==> config.mk <==
export PLATFORM = ihp-sg13g2
export DESIGN_NAME = signed_2s_comp_add_flat
export DESIGN_NICKNAME = d
export VERILOG_FILES = /design/src/rtl/signed_2s_comp_add_if.sv /design/src/rtl/signed_2s_comp_add.sv /design/src/flat_wrapper.sv
export SDC_FILE = /design/constraint.sdc
export NUM_CORES = 1
export LEC_CHECK = 0
export ABC_AREA = 1
export BUFFER_PORTS_ARGS = -buffer_cell sg13g2_buf_1
export CAP_MARGIN = 10
export CORE_UTILIZATION = 55
export CTS_CLUSTER_DIAMETER = 120
export CTS_CLUSTER_SIZE = 5
export DETAILED_ROUTE_END_ITERATION = 12
export GPL_TIMING_DRIVEN = 0
export PLACE_DENSITY_LB_ADDON = 0.12
export RECOVER_POWER = 100
export SLEW_MARGIN = 20
export SYNTH_ARGS = -nofsm -noshare
export SYNTH_HDL_FRONTEND = slang
export SYNTH_SLANG_ARGS = --single-unit
==> constraint.sdc <==
create_clock -name clk -period 5.8 [get_ports clk]
set_input_delay 1.16 -clock clk [delete_from_list [all_inputs] [get_ports clk]]
set_output_delay 1.16 -clock clk [all_outputs]
set_load 0.005 [all_outputs]
==> src/rtl/signed_2s_comp_add_if.sv <==
// rtl/signed_2s_comp_add_if.sv - operand/result bundle for the registered signed adder
interface signed_2s_comp_add_if;
  logic [31:0] num1;
  logic [31:0] num2;
  logic [31:0] s_add;
  logic        overflow;
  logic        carry_out;
  logic        zero;
  logic        negative;

  modport master (
    output num1, num2,
    input  s_add, overflow, carry_out, zero, negative
  );

  modport slave (
    input  num1, num2,
    output s_add, overflow, carry_out, zero, negative
  );
endinterface

==> src/rtl/signed_2s_comp_add.sv <==
// rtl/signed_2s_comp_add.sv - registered 32-bit two's-complement adder with status flags
// Two-level carry-lookahead: eight 4-bit CLA groups under a flat group-carry unit.
module signed_2s_comp_add (
  input  logic                      clk,
  input  logic                      rst,
  signed_2s_comp_add_if.slave       bus
);

  logic [31:0] w_g;
  logic [31:0] w_p;
  logic [32:0] w_c;
  logic [7:0]  w_gg;
  logic [7:0]  w_gp;
  logic [8:0]  w_cg;
  logic [31:0] w_sum;
  logic        w_ovf;

  logic [31:0] r_sum;
  logic        r_ovf;
  logic        r_cout;
  logic        r_zero;
  logic        r_neg;

  assign w_g = bus.num1 & bus.num2;
  assign w_p = bus.num1 ^ bus.num2;

  genvar j;
  generate
    for (j = 0; j < 8; j++) begin : g_cla
      logic [3:0] w_gl;
      logic [3:0] w_pl;
      logic       w_ci;
      assign w_gl = w_g[4*j +: 4];
      assign w_pl = w_p[4*j +: 4];
      assign w_ci = w_cg[j];

      assign w_c[4*j]   = w_ci;
      assign w_c[4*j+1] = w_gl[0] | (w_pl[0] & w_ci);
      assign w_c[4*j+2] = w_gl[1] | (w_pl[1] & w_gl[0]) | (w_pl[1] & w_pl[0] & w_ci);
      assign w_c[4*j+3] = w_gl[2] | (w_pl[2] & w_gl[1]) | (w_pl[2] & w_pl[1] & w_gl[0])
                        | (w_pl[2] & w_pl[1] & w_pl[0] & w_ci);

      assign w_gg[j] = w_gl[3] | (w_pl[3] & w_gl[2]) | (w_pl[3] & w_pl[2] & w_gl[1])
                     | (w_pl[3] & w_pl[2] & w_pl[1] & w_gl[0]);
      assign w_gp[j] = &w_pl;
    end
  endgenerate

  // Group carries as flat sum-of-products over group G/P (carry-in is 0), no group ripple.
  always_comb begin
    logic w_acc;
    logic w_term;
    w_cg    = '0;
    w_acc   = 1'b0;
    w_term  = 1'b0;
    for (int k = 1; k <= 8; k++) begin
      w_acc = 1'b0;
      for (int s = 0; s < k; s++) begin
        w_term = w_gg[s];
        for (int m = s + 1; m < k; m++) begin
          w_term = w_term & w_gp[m];
        end
        w_acc = w_acc | w_term;
      end
      w_cg[k] = w_acc;
    end
  end

  assign w_c[32] = w_cg[8];
  assign w_sum   = w_p ^ w_c[31:0];
  assign w_ovf   = w_c[32] ^ w_c[31];

  always_ff @(posedge clk) begin
    if (rst) begin
      r_sum  <= 32'h0000_0000;
      r_ovf  <= 1'b0;
      r_cout <= 1'b0;
      r_zero <= 1'b1;
      r_neg  <= 1'b0;
    end else begin
      r_sum  <= w_sum;
      r_ovf  <= w_ovf;
      r_cout <= w_c[32];
      r_zero <= ~|w_sum;
      r_neg  <= w_sum[31];
    end
  end

  assign bus.s_add     = r_sum;
  assign bus.overflow  = r_ovf;
  assign bus.carry_out = r_cout;
  assign bus.zero      = r_zero;
  assign bus.negative  = r_neg;

endmodule

==> src/flat_wrapper.sv <==
// flat-port wrapper written by rule: the top's interface ports become plain ports
module signed_2s_comp_add_flat 
  (clk, rst, bus_num1, bus_num2, bus_s_add, bus_overflow, bus_carry_out, bus_zero, bus_negative);
  signed_2s_comp_add_if bus_i ();
  input  logic clk;
  input  logic rst;
  input wire logic [$bits(bus_i.num1)-1:0] bus_num1;
  input wire logic [$bits(bus_i.num2)-1:0] bus_num2;
  output wire logic [$bits(bus_i.s_add)-1:0] bus_s_add;
  output wire logic [$bits(bus_i.overflow)-1:0] bus_overflow;
  output wire logic [$bits(bus_i.carry_out)-1:0] bus_carry_out;
  output wire logic [$bits(bus_i.zero)-1:0] bus_zero;
  output wire logic [$bits(bus_i.negative)-1:0] bus_negative;
  assign bus_i.num1 = bus_num1;
  assign bus_i.num2 = bus_num2;
  assign bus_s_add = bus_i.s_add;
  assign bus_overflow = bus_i.overflow;
  assign bus_carry_out = bus_i.carry_out;
  assign bus_zero = bus_i.zero;
  assign bus_negative = bus_i.negative;
  signed_2s_comp_add u_core (.clk(clk), .rst(rst), .bus(bus_i));
endmodule
==> ihp-sg13g2_excerpts/config.mk <==
# From ihp-sg13g2/config.mk (excerpt)
# The design's config.mk overrides what is set with ?=.
export DONT_USE_CELLS += \
sg13g2_lgcp_1 \
sg13g2_sighold \
sg13g2_slgcp_1 \
sg13g2_dfrbp_2
export MIN_ROUTING_LAYER    ?= Metal2
export MAX_ROUTING_LAYER    ?= Metal5
==> ihp-sg13g2_excerpts/tech.lef <==
# From ihp-sg13g2/lef/sg13g2_tech.lef (excerpt)
LAYER Metal1
  TYPE ROUTING ;
  DIRECTION HORIZONTAL ;
  PITCH 0.42 ;
  WIDTH 0.16 ;
END Metal1
LAYER Metal2
  TYPE ROUTING ;
  DIRECTION VERTICAL ;
  PITCH 0.48 ;
  WIDTH 0.20 ;
END Metal2
LAYER Metal3
  TYPE ROUTING ;
  DIRECTION HORIZONTAL ;
  PITCH 0.42 ;
  WIDTH 0.20 ;
END Metal3
LAYER Metal4
  TYPE ROUTING ;
  DIRECTION VERTICAL ;
  PITCH 0.48 ;
  WIDTH 0.20 ;
END Metal4
LAYER Metal5
  TYPE ROUTING ;
  DIRECTION HORIZONTAL ;
  PITCH 0.42 ;
  WIDTH 0.20 ;
END Metal5
# From ihp-sg13g2/lef/sg13g2_stdcell.lef (excerpt)
SITE CoreSite
  CLASS CORE ;
  SIZE 0.48 BY 3.78 ;
END CoreSite
==> ihp-sg13g2_excerpts/setRC.tcl <==
# From ihp-sg13g2/setRC.tcl (excerpt)
# Resistance in kohm and capacitance in pF, per um of wire. Final timing uses extracted values instead.
set_layer_rc -layer Metal2 -resistance 2.53519E-03 -capacitance 1.69121E-04
set_layer_rc -layer Metal3 -resistance 1.54329E-03 -capacitance 1.82832E-04
set_layer_rc -layer Metal4 -resistance 6.31424E-04 -capacitance 1.66454E-04
set_layer_rc -layer Metal5 -resistance 6.84051E-04 -capacitance 8.57431E-05
set_wire_rc -signal -resistance 2.07259E-03 -capacitance 1.73072E-04
set_wire_rc -clock -resistance 2.48603E-03 -capacitance 1.44812E-04
==> ihp-sg13g2_excerpts/cells.lib <==
/* Excerpt of the cell library that the flow read, with its values unchanged. It holds, for a
   selection of cell families, the type with the most total area after synthesis (run 1). Some cells
   of the worst setup path after synthesis (run 1) are included. Delay tables are given for some
   arcs of that path, cut to the rows and columns near its slews and loads. Of an arc's conditions,
   only those that set its delay on the path are kept. Other cells, attributes and tables are
   omitted. */
/* ihp-sg13g2/lib/sg13g2_stdcell_typ_1p20V_25C.lib */
library (sg13g2_stdcell_typ_1p20V_25C) {
  delay_model : table_lookup;
  capacitive_load_unit (1,pf);
  leakage_power_unit : "1pW";
  time_unit : "1ns";
  voltage_unit : "1V";
  nom_temperature : 25;
  nom_voltage : 1.2;
  operating_conditions (sg13g2_stdcell_typ_1p20V_25C) {
    process : 1;
    temperature : 25;
    voltage : 1.2;
  }
  lu_table_template (TIMING_DELAY_7x7ds1) {
    variable_1 : input_net_transition;
    variable_2 : total_output_net_capacitance;
  }
  cell (sg13g2_and2_1) {
    area : 9.072;
    pin (X) {
      direction : "output";
      function : "(A*B)";
      timing () {
        related_pin : "A";
        timing_sense : positive_unate;
        timing_type : combinational;
        cell_rise (TIMING_DELAY_7x7ds1) {
          index_1 ("0.0186, 0.0966, 0.174");
          index_2 ("0.001, 0.0234");
          values ( \
            "0.0662975, 0.135082", \
            "0.0984872, 0.168245", \
            "0.119611, 0.190195" \
          );
        }
      }
    }
    pin (A) {
      direction : "input";
      capacitance : 0.00254256;
    }
    pin (B) {
      direction : "input";
      capacitance : 0.00253612;
    }
  }
  cell (sg13g2_dfrbpq_1) {
    area : 48.9888;
    cell_leakage_power : 510.516;
    pin (Q) {
      direction : "output";
      function : "IQ";
    }
    pin (CLK) {
      direction : "input";
      capacitance : 0.00276968;
    }
    pin (D) {
      direction : "input";
      capacitance : 0.00141962;
    }
    pin (RESET_B) {
      direction : "input";
      capacitance : 0.00508666;
    }
    ff (IQ,IQN) {
      clear : "RESET_B'";
      clocked_on : "CLK";
      next_state : "D";
    }
  }
  cell (sg13g2_inv_1) {
    area : 5.4432;
    cell_leakage_power : 63.0032;
    pin (Y) {
      direction : "output";
      function : "!(A)";
    }
    pin (A) {
      direction : "input";
      capacitance : 0.00286745;
    }
  }
  cell (sg13g2_nand2_1) {
    area : 7.2576;
    cell_leakage_power : 81.2456;
    pin (Y) {
      direction : "output";
      function : "!(A*B)";
    }
    pin (A) {
      direction : "input";
      capacitance : 0.00288593;
    }
    pin (B) {
      direction : "input";
      capacitance : 0.00297812;
    }
  }
  cell (sg13g2_nand2_2) {
    area : 10.8864;
    pin (Y) {
      direction : "output";
      function : "!(A*B)";
      timing () {
        related_pin : "A";
        timing_sense : negative_unate;
        timing_type : combinational;
        cell_rise (TIMING_DELAY_7x7ds1) {
          index_1 ("0.0186, 0.0966, 0.174");
          index_2 ("0.001, 0.0468");
          values ( \
            "0.0204448, 0.0866931", \
            "0.0389719, 0.129352", \
            "0.0479238, 0.162963" \
          );
        }
      }
    }
    pin (A) {
      direction : "input";
      capacitance : 0.00559162;
    }
    pin (B) {
      direction : "input";
      capacitance : 0.00571313;
    }
  }
  cell (sg13g2_nand3_1) {
    area : 9.072;
    pin (Y) {
      direction : "output";
      function : "!(A*B*C)";
      timing () {
        related_pin : "C";
        timing_sense : negative_unate;
        timing_type : combinational;
        cell_fall (TIMING_DELAY_7x7ds1) {
          index_1 ("0.0186, 0.0966");
          index_2 ("0.001, 0.0234, 0.039");
          values ( \
            "0.0571511, 0.192513, 0.285443", \
            "0.0828929, 0.223763, 0.317191" \
          );
        }
      }
    }
    pin (A) {
      direction : "input";
      capacitance : 0.00287977;
    }
    pin (B) {
      direction : "input";
      capacitance : 0.00300949;
    }
    pin (C) {
      direction : "input";
      capacitance : 0.00297917;
    }
  }
  cell (sg13g2_nor2_1) {
    area : 7.2576;
    cell_leakage_power : 82.9235;
    pin (Y) {
      direction : "output";
      function : "!(A+B)";
    }
    pin (A) {
      direction : "input";
      capacitance : 0.00304068;
    }
    pin (B) {
      direction : "input";
      capacitance : 0.00291906;
    }
  }
  cell (sg13g2_nor2b_1) {
    area : 9.072;
    pin (Y) {
      direction : "output";
      function : "!(A+!B_N)";
      timing () {
        related_pin : "A";
        timing_sense : negative_unate;
        timing_type : combinational;
        cell_rise (TIMING_DELAY_7x7ds1) {
          index_1 ("0.0186, 0.0966");
          index_2 ("0.001, 0.0234");
          values ( \
            "0.035322, 0.168088", \
            "0.0582541, 0.20336" \
          );
        }
      }
    }
    pin (A) {
      direction : "input";
      capacitance : 0.00292348;
    }
    pin (B_N) {
      direction : "input";
      capacitance : 0.00226593;
    }
  }
  cell (sg13g2_o21ai_1) {
    area : 9.072;
    pin (Y) {
      direction : "output";
      function : "!((A1+A2)*B1)";
      timing () {
        related_pin : "A1";
        timing_sense : negative_unate;
        timing_type : combinational;
        cell_rise (TIMING_DELAY_7x7ds1) {
          index_1 ("0.0186, 0.0966, 0.174");
          index_2 ("0.001, 0.0234, 0.039");
          values ( \
            "0.0668415, 0.223627, 0.330984", \
            "0.0953483, 0.256032, 0.363672", \
            "0.113884, 0.283765, 0.391799" \
          );
        }
      }
    }
    pin (A1) {
      direction : "input";
      capacitance : 0.00337155;
    }
    pin (A2) {
      direction : "input";
      capacitance : 0.0033406;
    }
    pin (B1) {
      direction : "input";
      capacitance : 0.00320963;
    }
  }
  cell (sg13g2_xnor2_1) {
    area : 14.5152;
    pin (Y) {
      direction : "output";
      function : "!(A^B)";
      timing () {
        related_pin : "B";
        timing_sense : positive_unate;
        timing_type : combinational;
        when : "A";
        cell_rise (TIMING_DELAY_7x7ds1) {
          index_1 ("0.0186, 0.0966, 0.174");
          index_2 ("0.001, 0.0234, 0.039");
          values ( \
            "0.0680719, 0.134896, 0.177704", \
            "0.100331, 0.168662, 0.211868", \
            "0.121679, 0.190904, 0.234317" \
          );
        }
      }
    }
    pin (A) {
      direction : "input";
      capacitance : 0.00562179;
    }
    pin (B) {
      direction : "input";
      capacitance : 0.00508831;
    }
  }
  cell (sg13g2_xor2_1) {
    area : 14.5152;
    cell_leakage_power : 184.817;
    pin (X) {
      direction : "output";
      function : "(A^B)";
    }
    pin (A) {
      direction : "input";
      capacitance : 0.00574527;
    }
    pin (B) {
      direction : "input";
      capacitance : 0.00513561;
    }
  }
}
Yosys cells after proc, flatten, opt, wreduce, memory -nomap -nowiden
Cells that the tools add are included.
{"block": "word_totals", "reg_bits": 36, "input_bits": 66, "word_cells": 250}
{"block": "classes", "n_bitwise": 236, "n_reduce_logical": 9}
{"operator": "$and 1x1->1", "n": 135}
{"operator": "$or 1x1->1", "n": 97}
{"operator": "$xor 32x32->32", "n": 2}
{"operator": "$and 32x32->32", "n": 1}
{"operator": "$reduce_or 32->1", "n": 1}
{"operator": "$reduce_and 4->1", "n": 7}
{"operator": "$logic_not 1->1", "n": 1}
{"operator": "$xor 1x1->1", "n": 1}

Logic depth before layout (Yosys ltp)
Gate-level depths: netlist (run 1).
{"block": "depth", "ltp_word": 22, "mapped_depth": 32, "depth_no_buf": 32}

Least setup slack after synthesis (run 1)
No wires, ideal clock.
{"block": "synth_path", "path_type": "in2reg", "startpoint": "input bus_num2[0]", "endpoint": "register u_core.r_zero, in the netlist u_core.bus.zero", "setup_time_ns": 0.120, "arrival_time_ns": 2.999, "required_time_ns": 5.680, "setup_slack_ns": 2.681, "path_stages": 29, "n_path_buf": 0, "cell_sequence": "nand2_2 -> o21ai_1 -> nand2_1 -> nand2_2 -> nand2_2 -> nand2_2 -> nand2_2 -> nand2_2 -> nand2_2 -> nand2_2 -> nand2_2 -> nand2_2 -> nand2_2 -> nand2_2 -> nand2_2 -> nand3_1 -> nand3_1 -> nand2_2 -> nand3_1 -> nor2b_1 -> nand3_1 -> nand2_1 -> and2_1 -> xnor2_1 -> nor2b_1 -> nand2_1 -> nor2_2 -> nand3_1 -> nand2_1"}
{"block": "synth_between", "elab_chain_cells": 20, "word_cells_on_any_way": 80, "classes_between": "bitwise: 78; reduce/logical: 2"}
{"item": "from (decl)", "line_no": "flat_wrapper.sv:8", "text": "input wire logic [$bits(bus_i.num2)-1:0] bus_num2;"}
{"item": "$and 32x32->32", "line_no": "signed_2s_comp_add.sv:24", "text": "assign w_g = bus.num1 & bus.num2;"}
{"item": "$and 1x1->1", "line_no": "signed_2s_comp_add.sv:44", "text": "| (w_pl[3] & w_pl[2] & w_pl[1] & w_gl[0]);"}
{"item": "$or 1x1->1", "line_no": "signed_2s_comp_add.sv:44"}
{"item": "$and 1x1->1 (6 in series)", "line_no": "signed_2s_comp_add.sv:61", "text": "w_term = w_term & w_gp[m];"}
{"item": "$or 1x1->1 (6 in series)", "line_no": "signed_2s_comp_add.sv:63", "text": "w_acc = w_acc | w_term;"}
{"item": "$and 1x1->1, on equally long branches", "line_no": "signed_2s_comp_add.sv:38, signed_2s_comp_add.sv:39, signed_2s_comp_add.sv:41"}
{"item": "$or 1x1->1, on equally long branches", "line_no": "signed_2s_comp_add.sv:38, signed_2s_comp_add.sv:39, signed_2s_comp_add.sv:41"}
{"item": "$xor 32x32->32 *", "line_no": "signed_2s_comp_add.sv:70", "text": "assign w_sum = w_p ^ w_c[31:0];"}
{"item": "$reduce_or 32->1 *", "line_no": "signed_2s_comp_add.sv:84", "text": "r_zero <= ~|w_sum;"}
{"item": "$logic_not 1->1 *", "line_no": "signed_2s_comp_add.sv:84"}
{"item": "to (signal assigned)", "line_no": "signed_2s_comp_add.sv:84"}
{"item": "to (decl)", "line_no": "signed_2s_comp_add.sv:21", "text": "logic r_zero;"}
Every way passes the cells marked *; elsewhere a longest branch is shown, timed or not.
A chain may end at the register's enable or synchronous reset.

Worst setup path in the final report (run 1)
Same ends and word-level chain as after synthesis.

Cells and area after synthesis (run 1), for the excerpt's cell types
{"cell": "dfrbpq_1", "n": 35, "total_area_um2": 1714.6}
{"cell": "nand2_1", "n": 104, "total_area_um2": 754.8}
{"cell": "xor2_1", "n": 21, "total_area_um2": 304.8}
{"cell": "nor2_1", "n": 38, "total_area_um2": 275.8}
{"cell": "nand2_2", "n": 23, "total_area_um2": 250.4}
{"cell": "xnor2_1", "n": 15, "total_area_um2": 217.7}
{"cell": "nand3_1", "n": 21, "total_area_um2": 190.5}
{"cell": "inv_1", "n": 31, "total_area_um2": 168.7}
{"cell": "and2_1", "n": 14, "total_area_um2": 127.0}
{"cell": "nor2b_1", "n": 7, "total_area_um2": 63.5}
{"cell": "o21ai_1", "n": 1, "total_area_um2": 9.1}
{"cell": "types not in the excerpt (14)", "n": 48, "total_area_um2": 466.3}
{"cell": "total", "n": 358, "total_area_um2": 4543.3}

Cell delays on the worst setup path before layout (run 1)
No wires, ideal clock.
{"block": "synth_path_start", "path_type": "in2reg", "port_arrival_ns": 1.1600}
{"cell": "nand2_2", "arc": "B to Y", "edges": "rise to fall", "in_slew_ns": 0.0000, "output_load_pF": 0.0089, "arc_delay_ns": 0.0444}
{"cell": "o21ai_1", "arc": "A1 to Y", "edges": "fall to rise", "in_slew_ns": 0.0359, "output_load_pF": 0.0081, "arc_delay_ns": 0.1235}
{"cell": "nand2_1", "arc": "A to Y", "edges": "rise to fall", "in_slew_ns": 0.1168, "output_load_pF": 0.0055, "arc_delay_ns": 0.0801}
{"cell": "nand2_2", "arc": "A to Y", "edges": "fall to rise", "in_slew_ns": 0.0603, "output_load_pF": 0.0109, "arc_delay_ns": 0.0475}
{"cell": "nand2_2", "arc": "A to Y", "edges": "rise to fall", "in_slew_ns": 0.0398, "output_load_pF": 0.0055, "arc_delay_ns": 0.0439}
{"cell": "nand2_2", "arc": "A to Y", "edges": "fall to rise", "in_slew_ns": 0.0405, "output_load_pF": 0.0108, "arc_delay_ns": 0.0413}
{"cell": "nand2_2", "arc": "A to Y", "edges": "rise to fall", "in_slew_ns": 0.0391, "output_load_pF": 0.0055, "arc_delay_ns": 0.0437}
{"cell": "nand2_2", "arc": "A to Y", "edges": "fall to rise", "in_slew_ns": 0.0403, "output_load_pF": 0.0108, "arc_delay_ns": 0.0412}
{"cell": "nand2_2", "arc": "A to Y", "edges": "rise to fall", "in_slew_ns": 0.0391, "output_load_pF": 0.0055, "arc_delay_ns": 0.0437}
{"cell": "nand2_2", "arc": "A to Y", "edges": "fall to rise", "in_slew_ns": 0.0403, "output_load_pF": 0.0108, "arc_delay_ns": 0.0412}
{"cell": "nand2_2", "arc": "A to Y", "edges": "rise to fall", "in_slew_ns": 0.0391, "output_load_pF": 0.0055, "arc_delay_ns": 0.0437}
{"cell": "nand2_2", "arc": "A to Y", "edges": "fall to rise", "in_slew_ns": 0.0403, "output_load_pF": 0.0108, "arc_delay_ns": 0.0412}
{"cell": "(+5 left out)"}
{"cell": "nand2_2", "arc": "A to Y", "edges": "fall to rise", "in_slew_ns": 0.0989, "output_load_pF": 0.0139, "arc_delay_ns": 0.0648}
{"cell": "nand3_1", "arc": "A to Y", "edges": "rise to fall", "in_slew_ns": 0.0525, "output_load_pF": 0.0058, "arc_delay_ns": 0.0850}
{"cell": "nor2b_1", "arc": "A to Y", "edges": "fall to rise", "in_slew_ns": 0.0895, "output_load_pF": 0.0029, "arc_delay_ns": 0.0685}
{"cell": "nand3_1", "arc": "A to Y", "edges": "rise to fall", "in_slew_ns": 0.0570, "output_load_pF": 0.0112, "arc_delay_ns": 0.1210}
{"cell": "nand2_1", "arc": "A to Y", "edges": "fall to rise", "in_slew_ns": 0.1232, "output_load_pF": 0.0055, "arc_delay_ns": 0.0660}
{"cell": "and2_1", "arc": "A to X", "edges": "rise to rise", "in_slew_ns": 0.0522, "output_load_pF": 0.0051, "arc_delay_ns": 0.0929}
{"cell": "xnor2_1", "arc": "B to Y", "edges": "rise to rise", "in_slew_ns": 0.0356, "output_load_pF": 0.0053, "arc_delay_ns": 0.0880}
{"cell": "nor2b_1", "arc": "B_N to Y", "edges": "rise to rise", "in_slew_ns": 0.0800, "output_load_pF": 0.0031, "arc_delay_ns": 0.1106}
{"cell": "nand2_1", "arc": "B to Y", "edges": "rise to fall", "in_slew_ns": 0.0473, "output_load_pF": 0.0055, "arc_delay_ns": 0.0636}
{"cell": "nor2_2", "arc": "B to Y", "edges": "fall to rise", "in_slew_ns": 0.0461, "output_load_pF": 0.0031, "arc_delay_ns": 0.0451}
{"cell": "nand3_1", "arc": "C to Y", "edges": "rise to fall", "in_slew_ns": 0.0363, "output_load_pF": 0.0028, "arc_delay_ns": 0.0742}
{"cell": "nand2_1", "arc": "A to Y", "edges": "fall to rise", "in_slew_ns": 0.0517, "output_load_pF": 0.0014, "arc_delay_ns": 0.0330}
{"block": "synth_capture", "arrival_time_ns": 2.9985, "required_time_ns": 5.6797, "setup_slack_ns": 2.6812}

==> results of run 1 <==
-- flip-flops by register name, summed over array words and instances, names as in the netlist --
signal                cells
u_core.bus.negative       1
u_core.bus.s_add         31
u_core.bus.carry_out      1
u_core.bus.overflow       1
u_core.bus.zero           1
-- power by group through the flow --
stage,clock (W),combinational (W),sequential (W)
detailed placement,0,0.000133,0.000366
finish,0.000115,0.000128,0.000363
global placement,0,0.000129,0.000366
CTS,0.000118,0.000133,0.000363
floorplan,0,0.0000849,0.000368
global route,0.000127,0.000146,0.000364
-- worst max-delay path by stage --
| stage | slack, ns | cells past startpoint | from | to |
|---|---|---|---|---|
| after floorplan | 2.68 | 29 | bus_num2[0] | u_core.bus.zero$_SDFF_PP1_ |
| after global placement | 2.33 | 33 | bus_num2[0] | u_core.bus.zero$_SDFF_PP1_ |
| after detailed placement | 2.25 | 33 | bus_num2[0] | u_core.bus.zero$_SDFF_PP1_ |
| after CTS | 2.47 | 33 | bus_num2[0] | u_core.bus.zero$_SDFF_PP1_ |
| after global routing | 1.85 | 33 | bus_num2[0] | u_core.bus.zero$_SDFF_PP1_ |
| final | 2.25 | 33 | bus_num2[0] | u_core.bus.zero$_SDFF_PP1_ |
-- logic make-up (layout without fill, tap and decap cells) --
group	after synthesis	count (layout)	share of synthesized area, %
DFF	35	35	37.7
AOI/OAI and AO/OA	15	15	3.27
and+or+nand+nor	236	236	42.8
other	1	35	0.160
buffers and inverters	35	153	4.51
xor gates and xnor gates	36	36	11.5
-- cell usage in the layout, fill, tap and decap left out --
master	Yosys	layout
a21o_1	2	2
nor3_1	4	4
a221oi_1	1	1
xor2_1	21	21
nand3_1	21	21
dlygate4sd2_1	1	1
nand2b_2	1	1
nand4_1	3	3
nor2_1	38	39
o21ai_1	1	1
nand2b_1	8	8
and2_1	14	14
or2_1	9	9
nand2_1	104	123
inv_1	31	36
nand2_2	23	4
buf_4	0	9
or2_2	1	1
a21oi_1	11	11
buf_1	3	107
and3_1	1	1
tiehi	1	35
nor2b_1	7	7
dfrbpq_1	35	35
xnor2_1	15	15
nor2_2	2	1
-- area by class of cell --
| class | instances | area, µm² |
|---|---|---|
| tie | 35 | 254 |
| multi-input combinational | 287 | 2540 |
| clock inverter | 5 | 27.2 |
| timing repair buffer | 104 | 755 |
| clock buffer | 9 | 131 |
| inverter | 31 | 169 |
| buffer | 4 | 36.3 |
| sequential | 35 | 1710 |
| fill | 440 | 2220 |
-- per-stage QoR --
step,std cells,power (W),instance area [µm²],util (%)
after floorplan,392,0.000453,4790,-
after global placement,493,0.000494,5520,70.4
after detailed placement,496,0.000499,5540,70.7
after CTS,510,0.000614,5700,72.7
after global routing,510,0.000637,5630,71.8
final,510,0.000606,5630,71.8
-- layer usage --
| layer | track usage (%) | routed length, µm | vias to the layer above |
|---|---|---|---|
| Metal4 | 0 | 131 | 0 |
| Metal1 | - | - | 1391 |
| Metal5 | 0 | 0 | - |
| Metal2 | 22.0 | 5410 | 910 |
| Metal3 | 10.6 | 3260 | 34 |
-- critical path: cells and delay by family --
kind            cells  cell delay [ns]
simple gates       31             2.24
compound gates      1             0.17
buf+inv             1             0.07
==> key figures, run 1 <==
Status
  • Outcome: finished clean

STA
  • Max-slew headroom: 91.3%
  • Final Hold Viols: 0
  • FMAX: 0.281 GHz
  • RSZ-0062 raised after global routing: false
  • Max Slew Vio Count: 0
  • Slew @ Worst Pin: 0.218 ns
  • Final worst slack: 2.25 ns
  • Final min period: 3.55 ns
  • Number of setup violations in the final report: 0
  • Max-fanout violation count: 0
  • Post-Route Setup TNS: 0 ns
  • Worst hold slack: 1.16 ns
  • Period Utilization, post-route: 61.3%

Yosys
  • Syn Area/Cell: 12.7 µm²
  • Most common cell in the synthesized netlist: nand2_1
  • Synthesized area: 4540 µm²
  • Post-synth top flop: dfrbpq_1
  • Seq/Total Area, Yosys: 37.7%
  • Largest cells by area after synthesis: dfrbpq_1 38%, nand2_1 17%, xor2_1 6.7%
  • Synth cell types: 25
  • Most frequent cells after synthesis: 104 x nand2_1, 38 x nor2_1, 35 x dfrbpq_1
  • Synthesis Warnings: 1
  • Syn Inst Count: 358
  • Top cell type's share of synthesized area: 37.7%
  • Seq cells post-synth: 35
  • Area leader, netlist: dfrbpq_1

Cells and area
  • Nets: 573
  • Layout cell share with drive strength beyond 1: 3.14%
  • Synth-to-Final Area Change: 23.9%
  • # diodes: 0

Clock tree
  • Cts repair resizes: 0
  • Total CTS buffers: 9
  • CTS tree: done
  • Hold_buf cts: 0
  • Post-CTS Repair Setup Buffers: 0
  • Clock-pin slew on the worst setup and hold paths: 0.04 ns
  • Clock net sink count: 35
  • Clock root cell: buf_4
  • H-tree levels: 3
  • Clock buffer depth: 2

Hold path
  • Hold Path Class: input port to flip-flop
  • Hold path endpoint: u_core.bus.carry_out$_SDFF_PP0_
  • Min-delay src: rst
  • Number of cells on the worst hold path: 3

Place
  • Hpwl dp: 7870 µm
  • Placer Congestion: 0.504
  • Place WS: 2.25 ns
  • IO Port Bufs: 101

Floorplan
  • Die height: 126 µm
  • Area of the core: 7850 µm²
  • Rows: 23
  • # IOs: 102
  • Starting density of the core: 57.9%
  • Tap Count: 0
  • Die Width: 126 µm
  • Die area: 15800 µm²

Detailed routing
  • DRT iter0 DRCs: 66
  • Antenna violation net count after detailed routing: 0
  • DRC violations left: 0
  • Drt first pass iters: 4
  • Vias per std cell: 4.58
  • Total number of vias: 2335
  • WL/cell: 17.3 µm
  • Routed Wire Length: 8810 µm

Pwr
  • Sw frac: 21.8%
  • Int Pwr: 0.000474 W
  • P per Cell Area: 108 nW/µm²
  • Leak pwr: 155 nW
  • Worst IR Drop VDD: 2.32 mV
  • Clock power share: 19.0%
  • Flop pwr share: 59.8%
  • Logic gate share of total power: 21.2%
  • P_sw: 0.000132 W

Run
  • Max-cap check violation count: 0

Worst setup path
  • Required @ worst endpoint: 5.90 ns
  • WS Path Type: input port to flip-flop
  • CP arrival: 3.65 ns
  • Startpoint Class: input port
  • CP most frequent cell: nand2_1
  • CP max stage delay: 0.17 ns
  • CP Max Fanout: 4
  • Worst Setup End Kind: flip-flop
  • Critical-path top delay cell: o21ai_1

Global route
  • First-pass GRT wire length: 13800 µm
  • Gr usage total: 7.81%
  • Initial antenna violation count: 0
  • Grt ovf: 0
  • Largest net degree at the start of global routing: 9
  • Vias in the first global route: 2367
Note: power is estimated with default switching activity, not from simulation.
==> inputs of run 2 (changes only) <==
--- a/config.mk
+++ b/config.mk
@@ -5,10 +5,10 @@
 export SDC_FILE = /design/constraint.sdc
 export NUM_CORES = 1
 export LEC_CHECK = 0
-export ABC_AREA = 1
+export ABC_AREA = 0
 export BUFFER_PORTS_ARGS = -buffer_cell sg13g2_buf_1
 export CAP_MARGIN = 10
-export CORE_UTILIZATION = 55
+export CORE_UTILIZATION = 51
 export CTS_CLUSTER_DIAMETER = 120
 export CTS_CLUSTER_SIZE = 5
 export DETAILED_ROUTE_END_ITERATION = 12
==> constraint.sdc (replaced) <==
create_clock -name clk -period 2.9 [get_ports clk]
set_input_delay 0.58 -clock clk [delete_from_list [all_inputs] [get_ports clk]]
set_output_delay 0.58 -clock clk [all_outputs]
set_load 0.005 [all_outputs]
==> run 2 against run 1 <==
Non-clock buffer count increased by 20. Routed wire length increased by 63%. Flip-flop and latch count unchanged. Largest power group unchanged. Via count increased by 68%. Total power increased by 130%.
==> key figures, run 2 <==
Global route
  • Initial antenna violation count: 0 (unchanged)
  • Grt ovf: 0 (unchanged)
  • First-pass GRT wire length: 22900 µm (+65%)
  • Vias in the first global route: 3819 (+61%)
  • Largest net degree at the start of global routing: 9 (unchanged)
  • Gr usage total: 8.61% (+0.80 points)

Detailed routing
  • Routed Wire Length: 14400 µm (+63%)
  • Total number of vias: 3930 (+68%)
  • WL/cell: 21.7 µm (+26%)
  • Vias per std cell: 5.95 (+30%)
  • Drt first pass iters: 5 (+1)
  • DRT Metal2 WL: 7540 µm (+39%)
  • DRT iter0 DRCs: 291 (+340%)
  • WL Metal3: 6190 µm (+90%)
  • Antenna violation net count after detailed routing: 0 (unchanged)
  • Metal4 WL: 582 µm (+340%)
  • DRC violations left: 0 (unchanged)

Clock tree
  • Total CTS buffers: 9 (unchanged)
  • CTS tree: done
  • Clock root cell: buf_4
  • H-tree levels: 3 (unchanged)
  • Clock buffer depth: 2 (unchanged)
  • Clock-pin slew on the worst setup and hold paths: 0.04 ns (about the same)
  • Clock net sink count: 35 (unchanged)

Cells and area
  • Final Util: 60.0% (-12 points)
  • Max FFs per register: 31 (unchanged)
  • Fill count: 779 (+77%)
  • Synth-to-Final Area Change: 14.5%
  • Commonest non-fill, non-tap cells in the layout: 103 x buf_1, 66 x nor2_1, 45 x xnor2_1
  • Most common cell after layout, fill and taps aside: buf_1
  • # diodes: 0 (unchanged)
  • Layout cell share with drive strength beyond 1: 7.88% (+4.7 points)
  • Fin area: 7840 µm² (+39%)
  • Nets: 723 (+26%)

Yosys
  • Top cell type's share of synthesized area: 25.0% (-13 points)
  • Synthesized area: 6850 µm² (+51%)
  • Area leader, netlist: dfrbpq_1
  • Seq cells post-synth: 35 (unchanged)
  • Syn Inst Count: 528 (+47%)
  • Largest cells by area after synthesis: dfrbpq_1 25%, xnor2_1 9.5%, nor2_1 7.0%
  • Post-synth top flop: dfrbpq_1
  • Synth cell types: 40 (+60%)
  • Most frequent cells after synthesis: 66 x nor2_1, 45 x xnor2_1, 38 x nand2_1, 38 x o21ai_1, 35 x dfrbpq_1
  • Synthesis Warnings: 1 (unchanged)
  • Most common cell in the synthesized netlist: nor2_1
  • Seq/Total Area, Yosys: 25.0% (-13 points)
  • Syn Area/Cell: 13.0 µm² (+2.2%)

Worst setup path
  • Startpoint Class: input port
  • CP Max Fanout: 8 (+4)
  • Critical-path top delay cell: nand4_1
  • CP arrival: 2.75 ns (-0.90 ns)
  • Worst-path cell chain: buf_1, buf_1, nor2b_1, nand2_1, a221oi_1, buf_4, or3_1, buf_4, a22oi_1, mux2_1, nand4_1, nor4_2, nand4_1, nor4_1, a21o_1
  • WS Path Type: input port to flip-flop
  • Worst Setup End Kind: flip-flop
  • Required @ worst endpoint: 3.01 ns (-2.89 ns)
  • CP max stage delay: 0.20 ns (+0.03 ns)

STA
  • Final Hold Viols: 0 (unchanged)
  • Slew @ Worst Pin: 0.304 ns (+0.0860 ns)
  • Max-slew headroom: 87.9% (-3.4 points)
  • Number of setup violations in the final report: 0 (unchanged)
  • Worst hold slack: 0.557 ns (-0.605 ns)
  • Final min period: 2.65 ns
  • Max-fanout violation count: 0 (unchanged)
  • FMAX: 0.378 GHz
  • Max Slew Vio Count: 0 (unchanged)
  • Post-Route Setup TNS: 0 ns (unchanged)
  • Period Utilization, post-route: 91.3%
  • RSZ-0062 raised after global routing: false

Pwr
  • Int Pwr: 0.00103 W (+120%)
  • Logic gate share of total power: 29.7% (+8.5 points)
  • Sw frac: 26.4% (+4.6 points)
  • P per Cell Area: 179 nW/µm² (+66%)
  • Worst IR Drop VDD: 2.39 mV (+3.2%)
  • Design Power: 0.00140 W (+130%)
  • Flop pwr share: 52.4% (-7.4 points)
  • P_sw: 0.000369 W (+180%)
  • Clock power share: 18.0% (-1.0 points)
  • Leak pwr: 353 nW (+130%)

Place
  • Hpwl dp: 11900 µm (+51%)
  • IO Port Bufs: 71 (-30%)
  • Placer Congestion: 0.522 (+3.6%)
  • Post-DP Area: 7700 µm² (+39%)

Run
  • Max-cap check violation count: 0 (unchanged)

Floorplan
  • Tap Count: 0 (unchanged)
  • Die Width: 151 µm (+20%)
  • Area of the core: 13100 µm² (+67%)
  • Rows: 30 (+30%)
  • Starting density of the core: 52.4% (-5.5 points)
  • Die height: 151 µm (+20%)
  • Die area: 22800 µm² (+44%)
  • # IOs: 102 (unchanged)

Status
  • Outcome: finished clean

Hold path
  • Hold Path Class: input port to flip-flop
-- run 2: kinds of logic (layout without fill, tap and decap cells) --
family | count (synthesis) | after routing | share of synthesized area (%)
simple gates | 239 | 239 | 31.5
compound gates | 124 | 124 | 19.5
buf+inv | 64 | 162 | 9.56
xor+xnor | 57 | 57 | 12.1
flops | 35 | 35 | 25.0
mux | 8 | 8 | 2.20
other cells | 1 | 35 | 0.106
-- run 2: final timing paths --
| path | start | cells past startpoint | endpoint |
|---|---|---|---|
| setup / recovery | bus_num1[4] | 15 | u_core.bus.zero$_SDFF_PP1_ |
| hold / removal | bus_num2[0] | 3 | u_core.bus.s_add[0]$_SDFF_PP0_ |
-- run 2: power by group through the flow --
stage / sequential (W) / combinational, W / clock (W)
floorplan: 0.000744 / 0.000295 / 0
global placement: 0.000741 / 0.000404 / 0
detailed placement: 0.000742 / 0.000416 / 0
CTS: 0.000734 / 0.000418 / 0.000265
global route: 0.000737 / 0.000467 / 0.000283
finish: 0.000734 / 0.000416 / 0.000252
-- run 2: final cells by class --
cell class	count	area (µm²)	area share (%)
multi-input cells	428	4470	57.1
flip-flops and latches	35	1710	21.9
repair buffers	84	610	7.77
plain buffers	44	523	6.66
tie cells	35	254	3.24
clock buffers	9	131	1.67
inverters	20	109	1.39
clock inverters	5	27.2	0.347
-- run 2: stage by stage --
| step | instances | worst slack [ns] |
|---|---|---|
| 6_report | 660 | 0.254 |
| 5_1_grt | 660 | 0.0435 |
| 4_1_cts | 659 | 0.190 |
| 3_5_place_dp | 645 | -0.0363 |
| 3_3_place_gp | 633 | 0.105 |
| 2_1_floorplan | 562 | 0.498 |
-- run 2: worst max-delay path: cells and delay by family --
kind	cells	cell delay, ns
buffers and inverters	4	0.47
AND/OR/NAND/NOR	7	1.09
multiplexers	1	0.17
AO/OA/AOI/OAI	3	0.44
-- run 2: what timing repair did --
item	in CTS	in global routing
endpoints found under the setup margin	0	1
gates resized for setup	0	0
setup buffers	0	1
hold buffers	0	0
endpoints found under the hold margin	0	0
-- run 2: metal layers --
metal   vias to the layer above  GRT usage [%]  share of wire, %
Metal1                     2086              -                 -
Metal2                     1719           22.1                52
Metal3                      119           13.2                43
Metal4                        6          0.162               4.1
Metal5                        -              0              0.28
==> inputs of run 3 (changes only) <==
--- a/config.mk
+++ b/config.mk
@@ -5,10 +5,10 @@
 export SDC_FILE = /design/constraint.sdc
 export NUM_CORES = 1
 export LEC_CHECK = 0
-export ABC_AREA = 0
+export ABC_AREA = 1
 export BUFFER_PORTS_ARGS = -buffer_cell sg13g2_buf_1
 export CAP_MARGIN = 10
-export CORE_UTILIZATION = 51
+export CORE_UTILIZATION = 47
 export CTS_CLUSTER_DIAMETER = 120
 export CTS_CLUSTER_SIZE = 5
 export DETAILED_ROUTE_END_ITERATION = 12
==> constraint.sdc (replaced) <==
create_clock -name clk -period 2.9 [get_ports clk]
set_input_delay 0.435 -clock clk [delete_from_list [all_inputs] [get_ports clk]]
set_output_delay 0.435 -clock clk [all_outputs]
set_load 0.005 [all_outputs]
==> run 3 against run 2 <==
Count of clock-buffer cells in the layout stayed put. Utilization up 1.7 points. Highest routed layer is now Metal4. Non-clock buffer count shrank 18. Sequential share of layout area is 8.1 points higher.
==> key figures, run 3 (synthesis gave the netlist of run 1 again) <==
Detailed routing
  • WL Metal3: 3590 µm (-42%)
  • Antenna violation net count after detailed routing: 0 (unchanged)
  • DRC violations left: 0 (unchanged)
  • Routed Wire Length: 8660 µm (-40%)
  • Vias per std cell: 4.54 (-24%)
  • Drt first pass iters: 4 (-1)
  • Total number of vias: 2323 (-41%)
  • DRT iter0 DRCs: 77 (-74%)
  • WL/cell: 16.9 µm (-22%)
  • DRT Metal2 WL: 5010 µm (-33%)
  • Metal4 WL: 58 µm (-90%)

Global route
  • Vias in the first global route: 2313 (-39%)
  • Grt ovf: 0 (unchanged)
  • First-pass GRT wire length: 13400 µm (-41%)
  • Gr usage total: 6.73% (-1.9 points)
  • Initial antenna violation count: 0 (unchanged)
  • Largest net degree at the start of global routing: 9 (unchanged)

Floorplan
  • Rows: 25 (-17%)
  • Die height: 133 µm (-12%)
  • Die Width: 133 µm (-12%)
  • Area of the core: 9250 µm² (-29%)
  • Starting density of the core: 49.1% (-3.3 points)
  • # IOs: 102 (unchanged)
  • Tap Count: 0 (unchanged)
  • Die area: 17800 µm² (-22%)

Place
  • Hpwl dp: 7720 µm (-35%)
  • Placer Congestion: 0.491 (-6.0%)
  • IO Port Bufs: 101 (+42%)
  • Post-DP Area: 5540 µm² (-28%)
  • Place WS: 0.0846 ns (+0.121 ns)

STA
  • Final Hold Viols: 0 (unchanged)
  • Slew @ Worst Pin: 0.229 ns (-0.0749 ns)
  • Final worst slack: 0.370 ns (+0.116 ns)
  • FMAX: 0.395 GHz (+4.6%)
  • Max-slew headroom: 90.9% (+3.0 points)
  • Max Slew Vio Count: 0 (unchanged)
  • Max-fanout violation count: 0 (unchanged)
  • Final min period: 2.53 ns (-0.116 ns)
  • Number of setup violations in the final report: 0 (unchanged)
  • Period Utilization, post-route: 87.2% (-4.0 points)
  • Worst hold slack: 0.443 ns (-0.114 ns)

Clock tree
  • Clock buffer depth: 2 (unchanged)
  • Clock-pin slew on the worst setup and hold paths: 0.04 ns (about the same)
  • CTS tree: done
  • H-tree levels: 3 (unchanged)
  • Clock net sink count: 35 (unchanged)
  • Clock root cell: buf_4
  • Cts repair resizes: 0 (unchanged)
  • Total CTS buffers: 9 (unchanged)

Cells and area
  • Fin area: 5710 µm² (-27%)
  • Max FFs per register: 31 (unchanged)
  • # diodes: 0 (unchanged)
  • Commonest non-fill, non-tap cells in the layout: 109 x buf_1, 104 x nand2_1, 39 x nor2_1
  • Nets: 575 (-20%)
  • Layout cell share with drive strength beyond 1: 6.84% (-1.0 points)
  • Synth-to-Final Area Change: 25.8%
  • Most common cell after layout, fill and taps aside: buf_1

Pwr
  • Worst IR Drop VDD: 3.74 mV (+56%)
  • Leak pwr: 238 nW (-32%)
  • P per Cell Area: 213 nW/µm² (+19%)

Worst setup path
  • CP Max Fanout: 4 (-4)
  • Critical-path top delay cell: nand3_1
  • CP max stage delay: 0.18 ns (-0.02 ns)
  • CP arrival: 2.63 ns (-0.12 ns)
  • Startpoint Class: input port
  • Required @ worst endpoint: 3.00 ns (about the same)
  • Worst Setup End Kind: flip-flop
  • CP most frequent cell: nand2_2
  • CP Capture Point: u_core.bus.zero$_SDFF_PP1_
  • WS Path Type: input port to flip-flop
  • Crit path from: bus_num2[0]

Run
  • Max-cap check violation count: 0 (unchanged)

Hold path
  • Hold Path Class: input port to flip-flop

Status
  • Outcome: finished clean
run 3: changes by cell type in the layout (fill, tap and decap cells not counted), moves of 11 or more:
cell,before,now
nand2_1,38,104
o21ai_1,38,1
xnor2_1,45,15
nor2_1,66,39
nand2_2,1,23
a21o_1,20,2
a21oi_1,29,11
a22oi_1,17,0
a221oi_1,17,1
nor4_1,15,0
nor3_1,16,4
buf_2,11,0
inv_1,25,36
run 3: how the worst min path moves through the flow:
stage | from | endpoint | slack [ns] | cells past startpoint
after CTS | rst | u_core.bus.carry_out$_SDFF_PP0_ | 0.43 | 3
after global routing | rst | u_core.bus.overflow$_SDFF_PP0_ | 0.43 | 3
after floorplan | rst | u_core.bus.overflow$_SDFF_PP0_ | 0.56 | 2
after global placement | rst | u_core.bus.carry_out$_SDFF_PP0_ | 0.65 | 3
after detailed placement | u_core.bus.zero$_SDFF_PP1_ | bus_zero | 0.65 | 1
final | bus_num2[31] | u_core.bus.carry_out$_SDFF_PP0_ | 0.44 | 3
run 3: timing repair:
action / in CTS / in global routing
hold buffers: 0 / 0
endpoints found under the setup margin: 0 / 1
setup buffers: 0 / 2
run 3: worst max-delay path, delay by kind of cell:
kind            cells  cell delay (ns)
compound gates      1             0.12
buf+inv             1             0.08
simple gates       31             2.01
run 3: final cells by class:
cell class                      instances  area, µm²
Buffer                                  4       36.3
Clock buffer                            9        131
Clock inverter                          5       27.2
Fill cell                             562       3540
Inverter                               31        169
Multi-Input combinational cell        287       2610
Sequential cell                        35       1710
Tie cell                               35        254
Timing Repair Buffer                  106        769
run 3: where the power goes:
group | internal, W | switching (W)
sequential | 0.000718 | 0.00000764
combinational | 0.000114 | 0.000146
clock | 0.000119 | 0.000111
total | 0.000951 | 0.000265
run 3: routing by layer:
| layer | vias to the layer above | track usage, % | share of wire, % |
|---|---|---|---|
| Metal1 | 1399 | - | - |
| Metal2 | 908 | 17.3 | 58 |
| Metal3 | 16 | 10.4 | 41 |
| Metal4 | 0 | 0 | 0.67 |
| Metal5 | - | 0 | 0 |
run 3: metrics by stage:
step	instances	power (W)	TNS, ns	util, %
floorplan	392	0.000905	0	-
global placement	493	0.000991	0	59.7
detailed placement	496	0.000997	0	59.9
CTS	510	0.00123	0	61.6
global route	512	0.00128	-0.00257	61.7
finish	512	0.00122	0	61.7
